<file path="src/rtl/hash_engine.sv">
// Iterative byte-stream hash core: absorbs one byte per valid/ready handshake,
// applies NUM_ROUNDS rounds per byte (one per clock) and hands off the 4-lane state.
module hash_engine #(
    parameter int unsigned         WIDTH      = 8,
    parameter int unsigned         NUM_ROUNDS = 6,
    parameter int unsigned         CH_LAST    = 2,
    parameter int unsigned         MAJ_LAST   = 4,
    parameter logic [4*WIDTH-1:0]  IV         = '0
) (
    input  logic                 clk,
    input  logic                 rst_n,
    input  logic                 in_valid,
    output logic                 in_ready,
    input  logic [7:0]           in_byte,
    input  logic                 in_last,
    output logic                 out_valid,
    input  logic                 out_ready,
    output logic [4*WIDTH-1:0]   digest,
    output logic [15:0]          byte_count
);

    typedef enum logic [1:0] {
        IDLE,
        BUSY,
        DONE
    } fsm_t;

    localparam logic [6:0] LAST_ROUND = 7'(NUM_ROUNDS - 1);

    fsm_t               fsm;
    logic [4*WIDTH-1:0] state_q;
    logic [6:0]         round_cnt;
    logic [7:0]         byte_q;
    logic               last_q;

    logic [WIDTH-1:0]   lane_a, lane_b, lane_c, lane_d;
    logic [WIDTH-1:0]   mix, sum;
    logic [31:0]        round_idx;
    logic [4*WIDTH-1:0] next_state;

    // Shifting by WIDTH yields zero, so a rotate amount of 0 degenerates cleanly to x.
    function automatic logic [WIDTH-1:0] rotl(input logic [WIDTH-1:0] x, input int unsigned s);
        rotl = (x << s) | (x >> (WIDTH - s));
    endfunction

    assign round_idx = 32'(round_cnt);

    // NOTE: every variable driven here gets a value on every path, so no latch is inferred.
    always_comb begin
        {lane_d, lane_c, lane_b, lane_a} = state_q;
        if (round_idx <= CH_LAST)
            mix = (lane_c & lane_b) | (~lane_b & lane_d);
        else if (round_idx <= MAJ_LAST)
            mix = (lane_c & lane_b) | (lane_c & lane_d) | (lane_b & lane_d);
        else
            mix = lane_b ^ lane_c ^ lane_d;
        sum        = lane_a + WIDTH'(byte_q) + mix;
        next_state = {lane_c, lane_b, rotl(sum, round_idx % WIDTH), lane_d};
    end

    // NOTE: sequential state uses non-blocking assignments so every register samples pre-edge values.
    always_ff @(posedge clk or negedge rst_n) begin
        if (!rst_n) begin
            fsm        <= IDLE;
            state_q    <= IV;
            round_cnt  <= '0;
            byte_q     <= '0;
            last_q     <= 1'b0;
            byte_count <= '0;
            in_ready   <= 1'b0;
            out_valid  <= 1'b0;
        end else begin
            case (fsm)
                IDLE: begin
                    in_ready <= 1'b1;
                    if (in_valid && in_ready) begin
                        byte_q    <= in_byte;
                        last_q    <= in_last;
                        round_cnt <= '0;
                        if (byte_count != 16'hFFFF)
                            byte_count <= byte_count + 16'd1;
                        in_ready  <= 1'b0;
                        fsm       <= BUSY;
                    end
                end
                BUSY: begin
                    state_q   <= next_state;
                    round_cnt <= round_cnt + 7'd1;
                    if (round_cnt == LAST_ROUND) begin
                        if (last_q) begin
                            out_valid <= 1'b1;
                            fsm       <= DONE;
                        end else begin
                            in_ready  <= 1'b1;
                            fsm       <= IDLE;
                        end
                    end
                end
                DONE: begin
                    if (out_ready) begin
                        state_q    <= IV;
                        byte_count <= '0;
                        out_valid  <= 1'b0;
                        in_ready   <= 1'b1;
                        fsm        <= IDLE;
                    end
                end
                default: fsm <= IDLE;
            endcase
        end
    end

    // Digest is the live state; consumers qualify it with out_valid.
    assign digest = state_q;

endmodule

</file>
<file path="config.mk">
export PLATFORM = asap7
export DESIGN_NAME = hash_engine
export DESIGN_NICKNAME = d
export VERILOG_FILES = /design/src/rtl/hash_engine.sv
export SDC_FILE = /design/constraint.sdc
export NUM_CORES = 1
export LEC_CHECK = 0
export BUFFER_PORTS_ARGS = -buffer_cell BUFx2_ASAP7_75t_R
export CORE_ASPECT_RATIO = 1.25
export CORE_MARGIN = 1
export CORE_UTILIZATION = 40
export CORNER = BC
export CTS_CLUSTER_SIZE = 20
export DETAILED_ROUTE_END_ITERATION = 7
export PLACE_DENSITY = 0.68
export SLEW_MARGIN = 20
export SYNTH_ARGS = -nofsm -noshare
export SYNTH_HDL_FRONTEND = slang
export SYNTH_SLANG_ARGS = --single-unit
</file>
<file path="constraint.sdc">
# times in ps, capacitances in fF
create_clock -name clk -period 1070 [get_ports clk]
set_clock_uncertainty 10 [all_clocks]
set_input_delay 160.5 -clock clk [delete_from_list [all_inputs] [get_ports clk]]
set_output_delay 160.5 -clock clk [all_outputs]
set_load 0.5 [all_outputs]
</file>
==> results.yml, run 1 <==
run_status:
  status: "completed"
floorplan:
  die_h_um: 16.4
  rows: 52
  io_pins: 63
  core_um2: 161
  dieArea_um2: 221
  start_util_pct: 41.1
  die_w_um: 13.5
finish:
  mostFrequentLayoutCells: "75 x INVx1, 68 x DFFASRHQNx1, 68 x TIEHIx1"
  drive_gt1_share_pct: 27.0
  diodes: 0
  stdcell_count: 708
  syn_to_final_growth_pct: 15.7
  nets: 628
  fin_util_pct: 47.5
  final_common_cell: "INVx1"
  finish.instance_area_um2: 76.4
timing:
  grt_setup_unrepaired: "false"
  finalCriticalPeriod_ps: 571
  period_share_pct: 53.4
  setup_tns_ps: 0
  tightest_slew_ps: 167
  setup_viol: 0
  drv_slew: 0
  fmax_mhz: 1750
  slew_headroom_pct: 47.9
  hold_violations: 0
synthesis:
  synth_area_leaders: "DFFASRHQNx1 39%, AO21x1 8.1%, AO32x1 6.5%"
  ys_async_sr_fraction_pct: 100
  ys_seq_area_share_pct: 39.1
  syn_area_um2: 66.0
  synthDistinctLibCells: 44
  synth-seq-cells: 68
  synth_area_per_cell_um2: 0.136
  synth_flop_cell: "DFFASRHQNx1"
  yosys_warnings: 1
  yosysTopAreaCellShare_pct: 39.1
  yosys.area.top_type: "DFFASRHQNx1"
  syn_inst: 485
setup_path:
  cp_max_fo: 28
  path_class: "reg2reg"
  critPathMaxStageDelay_ps: 107
  r2r-end: "digest[12]"
  endpoint_kind: "register"
  path_buf_inv: 0
  critical_path.top_delay_family: "adder cells"
  arrival_ps: 595
  rrSetupSlack_ps: 499
  crit_chain: "AO21x1 > NAND2x2 > AO21x1 > OA21x2 > FAx1 > AND2x2 > FAx1 > MAJx2 > MAJx2 > MAJx2 > MAJx2 > XOR2x1 > AO221x1 > AO221x2"
  slowest_stage: "DFFASRHQNx1"
  r2r-start: "round_cnt[0]"
  cpMostUsedCell: "MAJx2"
  startpoint_type: "register"
  cp_data_required_time_ps: 1094
  worstRegToRegCells: 14
drt:
  drc_errors: 0
  wl_m4_um: 149
  drtAntennaViolNets: 0
  wl_m3_um: 774
  wl_per_cell_um: 2.09
  drt-total-wl_um: 1480
  first_pass_iters: 6
  drt-m2-wl_um: 508
  num_vias: 5102
  drt_iter0_drc: 173
  post_drt_via_cell_ratio: 7.21
clock_network:
  clock_latency_ps: 47
  cts_hold_buffers: 0
  cts-resized-gates: 0
  htreeDepth: 3
  clock-sinks: 68
  clk_pin_slew_ps: 16
  cts_tree: "built"
  cts_setup_buffers: 0
  cts_root_buf: "BUFx4"
  cts_made_buffers: 9
  clock_path_buffers: 2
hold_path:
  hp-start: "byte_count[15]"
  hp-class: "reg2reg"
  whs_endpoint: "byte_count[15]"
  worstHoldPathCells: 1
placed_design:
  gp_congestion: 0.593
  dp_hpwl_um: 1120
  dp_cells: 692
  io_buffers: 62
  placed_cell_area_um2: 74.4
global_route:
  gr-total-overflow: 0
  grt_util_all_layers_pct: 8.40
  grt_pass1_vias: 4763
  grt_pass1_wl_um: 2360
  grt_max_degree: 36
job:
  maxCapViolCount: 0
[layer usage]
metal  part of all wire [%]  global-route usage (%)  vias up
M4                       10                    2.42       53
M3                       52                    17.7      359
M6                        0                       0        0
M1                        -                       -     1819
M2                       34                    18.1     2871
M5                      3.4                    2.77        0
M7                        0                       0        -
[final cells by class]
class,instances,area (µm²)
tie,68,2.97
sequential,68,25.8
inverter,77,3.40
clock buffer,14,1.81
tap,104,3.03
multi-input combinational,312,34.6
fill,839,84.4
timing repair buffer,63,4.61
clock inverter,2,0.160
[worst max path at each step]
stage / start / to / slack [ps] / cells after the start
floorplan: round_cnt[4] / digest[12] / 608 / 14
global placement: round_cnt[0] / digest[12] / 520 / 14
detailed placement: round_cnt[0] / digest[12] / 510 / 14
CTS: round_cnt[0] / digest[12] / 505 / 14
global route: round_cnt[0] / digest[12] / 483 / 14
finish: round_cnt[0] / digest[12] / 499 / 14
[kinds of logic (layout without fill, tap and decap cells)]
| group | after synthesis | in the layout | synth area share, % |
|---|---|---|---|
| compound gates | 161 | 161 | 27.0 |
| xor+xnor | 15 | 15 | 3.69 |
| fa+ha+maj | 21 | 21 | 5.94 |
| buf+inv | 104 | 156 | 8.44 |
| flops | 68 | 68 | 39.1 |
| other cells | 1 | 68 | 0.0663 |
| simple gates | 115 | 115 | 15.8 |
[registers in the layout (all words and copies together), names as in the netlist]
| register | flops |
|---|---|
| round_cnt | 7 |
| fsm | 2 |
| in_ready | 1 |
| last_q | 1 |
| byte_count | 16 |
| digest | 32 |
| out_valid | 1 |
| byte_q | 8 |
[synthesized netlist by cell type, types with 12 or more instances]
master        n
DFFASRHQNx1  68
OAI21x1      12
AND2x2       20
BUFx2        21
OA21x2       18
NOR2x1       29
INVx1        75
OR3x1        12
FAx1         16
AND3x1       19
AO32x1       37
AO21x1       61
[through the flow]
stage	worst slack, ps	hold slack, ps
after floorplan	608	27.3
final	499	29.6
after detailed placement	510	29.2
after CTS	505	29.7
after global routing	483	30.4
after global placement	520	29.5
Power of run 1 is left out: the tool's default activity adds up to more than one toggle a clock period on the data nets, which glitch-free logic cannot reach.
==> run 2, diff against run 1 <==
--- a/config.mk
+++ b/config.mk
@@ -5,6 +5,7 @@
 export SDC_FILE = /design/constraint.sdc
 export NUM_CORES = 1
 export LEC_CHECK = 0
+export ABC_AREA = 1
 export BUFFER_PORTS_ARGS = -buffer_cell BUFx2_ASAP7_75t_R
 export CORE_ASPECT_RATIO = 1.25
 export CORE_MARGIN = 1
@@ -12,7 +13,7 @@
 export CORNER = BC
 export CTS_CLUSTER_SIZE = 20
 export DETAILED_ROUTE_END_ITERATION = 7
-export PLACE_DENSITY = 0.68
+export PLACE_DENSITY = 0.7
 export SLEW_MARGIN = 20
 export SYNTH_ARGS = -nofsm -noshare
 export SYNTH_HDL_FRONTEND = slang
==> constraint.sdc (replaced) <==
# times in ps, capacitances in fF
create_clock -name clk -period 470 [get_ports clk]
set_clock_uncertainty 10 [all_clocks]
set_input_delay 70.5 -clock clk [delete_from_list [all_inputs] [get_ports clk]]
set_output_delay 70.5 -clock clk [all_outputs]
set_load 0.5 [all_outputs]
==> results.yml, run 2 <==
run_status:
  status: "completed"
floorplan:
  io_pins: 63
  dieArea_um2: 232
  start_util_pct: 40.7
  die_w_um: 13.8
  rows: 54
  die_h_um: 16.8
  core_um2: 172
finish:
  largest_reg_flops: 32
  nets: 686
  diodes: 0
  mostFrequentLayoutCells: "94 x INVx1, 68 x DFFASRHQNx1, 68 x TIEHIx1"
  drive_gt1_share_pct: 25.6
  fillerInstances: 924
  syn_to_final_growth_pct: 16.5
  stdcell_count: 769
  final_common_cell: "INVx1"
synthesis:
  syn_area_um2: 69.9
  yosysTopAreaCellShare_pct: 36.9
  yosys_warnings: 1
  synth_most_common_cell: "INVx1"
  yosys.area.top_type: "DFFASRHQNx1"
  ys_seq_area_share_pct: 36.9
  synth_flop_cell: "DFFASRHQNx1"
  synth_area_leaders: "DFFASRHQNx1 37%, NAND2x1 7.1%, OAI21x1 6.0%"
  synth-seq-cells: 68
  synth_area_per_cell_um2: 0.132
  ys_async_sr_fraction_pct: 100
  synthDistinctLibCells: 36
  synthTopCellsByCount: "94 x INVx1, 68 x DFFASRHQNx1, 57 x NAND2x1, 39 x AO21x1, 36 x OAI21x1"
  syn_inst: 529
global_route:
  grt_max_degree: 69
  grt_pass1_vias: 4877
  gr-total-overflow: 0
  grt_pass1_wl_um: 2430
  grt_util_all_layers_pct: 8.19
drt:
  wl_per_cell_um: 1.97
  drc_errors: 0
  post_drt_via_cell_ratio: 6.57
  num_vias: 5056
  drt_iter0_drc: 121
  drtAntennaViolNets: 0
  drt-total-wl_um: 1510
  first_pass_iters: 4
clock_network:
  cts-resized-gates: 0
  cts_root_buf: "BUFx4"
  clock_latency_ps: 47
  htreeDepth: 3
  cts_tree: "built"
  clk_pin_slew_ps: 17
  cts_made_buffers: 9
  cts_hold_buffers: 0
  clock-sinks: 68
  cts_setup_buffers: 0
  clock_path_buffers: 2
timing:
  grt_setup_unrepaired: "false"
  finalCriticalPeriod_ps: 436
  fmax_mhz: 2290
  period_share_pct: 92.9
  layout_setup_ws_ps: 33.5
  setup_tns_ps: 0
  slew_headroom_pct: 50.7
  drv_slew: 0
  hold_violations: 0
  setup_viol: 0
  tightest_slew_ps: 158
placed_design:
  dp_hpwl_um: 1190
  pre_cts_slack_ps: 39.4
  dp_cells: 752
  io_buffers: 62
  gp_congestion: 0.603
setup_path:
  cp_data_required_time_ps: 502
  endpoint_kind: "register"
  crit_chain: "AOI21x1 > INVx2 > NAND2x2 > INVx1 > OA21x2 > AO32x1 > FAx1 > AND2x2 > FAx1 > INVx1 > XOR2x2 > NOR2x1 > AO21x1 > AO21x1 > AO22x1 > OAI21x1 > OAI21x1"
  path_class: "reg2reg"
  arrival_ps: 468
  startpoint_type: "register"
  critPathMaxStageDelay_ps: 52
  slowest_stage: "FAx1"
  cp_max_fo: 9
hold_path:
  hp-class: "in2async"
job:
  maxCapViolCount: 0
[run 2: cell count changes in the layout (fill, tap and decap cells not counted), sizes merged, moves of 13 or more]
cell,before,now
AO21,61,39
OAI21,12,36
INV,79,104
NAND2,12,59
XOR2,5,18
AOI21,3,19
[run 2: cell type report]
type	instances	area [µm²]	share of cell area, %
repair buffers	69	5.60	6.88
flip-flops and latches	68	25.8	31.7
tie cells	68	2.97	3.65
clock buffers	12	1.40	1.72
well taps	108	3.15	3.87
multi-input cells	340	37.7	46.3
inverters	101	4.53	5.57
clock inverters	3	0.248	0.304
[run 2: logic make-up (layout without fill, tap and decap cells)]
group | Yosys count | after routing | synth area share (%)
compound gates | 152 | 152 | 24.0
xor+xnor | 20 | 20 | 4.59
fa+ha+maj | 19 | 19 | 5.23
buf+inv | 120 | 185 | 9.09
flops | 68 | 68 | 36.9
other cells | 1 | 68 | 0.0626
simple gates | 149 | 149 | 20.2
[run 2: worst max-delay path, delay by kind of cell (launching register included)]
| family | cells | cell delay [ps] |
|---|---|---|
| compound gates | 8 | 153 |
| fa+ha+maj | 2 | 68 |
| simple gates | 3 | 60 |
| buf+inv | 3 | 58 |
| flops | 1 | 48 |
| xor+xnor | 1 | 32 |
[run 2: routing by layer]
layer  vias to the layer above  GRT usage (%)  wire length [µm]
M6                           0              0                 0
M4                          52           2.36               116
M3                         265           19.1               866
M7                           -              0                 0
M2                        2868           15.6               484
M1                        1871              -                 -
M5                           0           2.39                44
[run 2: path summary, 6_finish.rpt]
kind / start / cells after the start / to / slack, ps
hold / removal: rst_n / 1 / byte_count[10] / 13
hold reg to reg: digest[11] / 1 / digest[11] / 33
setup / recovery: round_cnt[2] / 17 / digest[11] / 34
setup reg to reg: round_cnt[2] / 17 / digest[11] / 34
max in group asynchronous: rst_n / 2 / digest[28] / 387
min in group clk: in_byte[7] / 2 / byte_q[7] / 25
[run 2: metrics by stage]
step                cell area (µm²)  util, %  hold slack (ps)
floorplan                      72.8        -             28.9
global placement               79.1     46.1             33.5
detailed placement             79.1     46.1             33.4
CTS                            80.8     47.1             23.6
global route                   81.4     47.4             10.5
finish                         81.4     47.4             12.8
Power of run 2 is left out for the same reason.
==> run 3, diff against run 2 <==
--- a/config.mk
+++ b/config.mk
@@ -5,7 +5,7 @@
 export SDC_FILE = /design/constraint.sdc
 export NUM_CORES = 1
 export LEC_CHECK = 0
-export ABC_AREA = 1
+export ABC_AREA = 0
 export BUFFER_PORTS_ARGS = -buffer_cell BUFx2_ASAP7_75t_R
 export CORE_ASPECT_RATIO = 1.25
 export CORE_MARGIN = 1
==> results.yml, run 3 (synthesis gave the netlist of run 1 again) <==
clock_network:
  clock_latency_ps: 49
  cts_hold_buffers: 0
  clock_path_buffers: 2
  cts_tree: "built"
  cts_root_buf: "BUFx4"
  cts_made_buffers: 9
  clock-sinks: 68
  htreeDepth: 3
  cts_setup_buffers: 0
  cts-resized-gates: 0
  clk_pin_slew_ps: 19
setup_path:
  r2r-start: "round_cnt[3]"
  path_class: "reg2reg"
  rrSetupSlack_ps: 18
  endpoint_kind: "register"
  cp_data_required_time_ps: 495
  cp_max_fo: 8
  r2r-end: "digest[14]"
  arrival_ps: 477
  startpoint_type: "register"
  worstRegToRegCells: 14
hold_path:
  worstHoldPathCells: 2
  hp-start: "in_byte[0]"
  whs_endpoint: "byte_q[0]"
  hp-class: "in2reg"
global_route:
  grt_max_degree: 45
  grt_pass1_wl_um: 2340
  grt_util_all_layers_pct: 8.31
  grt_pass1_vias: 4759
  gr-total-overflow: 0
job:
  maxCapViolCount: 0
placed_design:
  gp_congestion: 0.597
  dp_hpwl_um: 1130
  io_buffers: 62
floorplan:
  die_w_um: 13.5
  rows: 52
  io_pins: 63
  dieArea_um2: 221
  die_h_um: 16.4
  core_um2: 161
  start_util_pct: 41.1
drt:
  drc_errors: 0
  num_vias: 5154
  drtAntennaViolNets: 0
  wl_per_cell_um: 2.03
  drt_iter0_drc: 115
  drt-total-wl_um: 1480
  first_pass_iters: 4
  post_drt_via_cell_ratio: 7.09
finish:
  syn_to_final_growth_pct: 18.4
  fillerInstances: 837
  diodes: 0
  drive_gt1_share_pct: 29.2
  largest_reg_flops: 32
  mostFrequentLayoutCells: "75 x INVx1, 68 x DFFASRHQNx1, 68 x TIEHIx1"
  final_common_cell: "INVx1"
  nets: 647
timing:
  tightest_slew_ps: 167
  grt_setup_unrepaired: "false"
  drv_slew: 0
  hold_violations: 0
  fmax_mhz: 2210
  slew_headroom_pct: 47.8
  setup_tns_ps: 0
  setup_viol: 0
  period_share_pct: 96.3
  finalCriticalPeriod_ps: 452
run_status:
  status: "completed"
run 3: stage by stage:
step / setup WS, ps / cell area [µm²] / hold WS (ps) / std cells / utilization (%)
2_1_floorplan: 8.08 / 68.9 / 27.3 / 552 / -
3_3_place_gp: 15.0 / 75.5 / 28.1 / 704 / 46.9
3_5_place_dp: 6.50 / 75.5 / 29.9 / 704 / 46.9
4_1_cts: 3.17 / 77.5 / 22.0 / 720 / 48.2
5_1_grt: 2.48 / 78.1 / 20.5 / 727 / 48.6
6_report: 17.6 / 78.1 / 23.3 / 727 / 48.6
run 3: layer usage:
| layer | vias to the layer above | GRT usage (%) | routed length (µm) | share of wire, % |
|---|---|---|---|---|
| M2 | 2864 | 17.9 | 496 | 34 |
| M5 | 0 | 2.32 | 42 | 2.8 |
| M6 | 0 | 0 | 0 | 0 |
| M4 | 54 | 2.56 | 158 | 11 |
| M1 | 1856 | - | - | - |
| M3 | 380 | 17.7 | 779 | 53 |
| M7 | - | 0 | 0 | 0 |
run 3: worst max-delay path, cell delays in order (launching register included):
cell         delay, ps
DFFASRHQNx1         50
AND4x2              41
AND3x2              33
OA211x2             22
INVx1                6
OA21x2              15
FAx1                53
AND2x2              25
FAx1                76
NAND2x1             20
OA21x2              20
AO21x1              19
OR2x2               16
AO21x1              11
AO32x1              19
run 3: final cells by class:
| class | count | area, µm² | area share [%] |
|---|---|---|---|
| Inverter | 77 | 3.40 | 4.35 |
| Clock inverter | 5 | 0.700 | 0.896 |
| Tap cell | 104 | 3.03 | 3.88 |
| Clock buffer | 11 | 1.39 | 1.77 |
| Timing Repair Buffer | 82 | 6.27 | 8.02 |
| Tie cell | 68 | 2.97 | 3.81 |
| Sequential cell | 68 | 25.8 | 33.0 |
| Multi-Input combinational cell | 312 | 34.6 | 44.3 |
run 3: how the worst max path moves through the flow:
stage,startpoint,end,slack (ps),cells past startpoint
after detailed placement,round_cnt[3],digest[9],6,13
after global placement,round_cnt[3],digest[9],15,13
after global routing,round_cnt[3],digest[14],2,14
final,round_cnt[3],digest[14],18,14
after CTS,round_cnt[3],digest[12],3,13
after floorplan,round_cnt[4],digest[12],8,14
Power of run 3 is left out for the same reason.
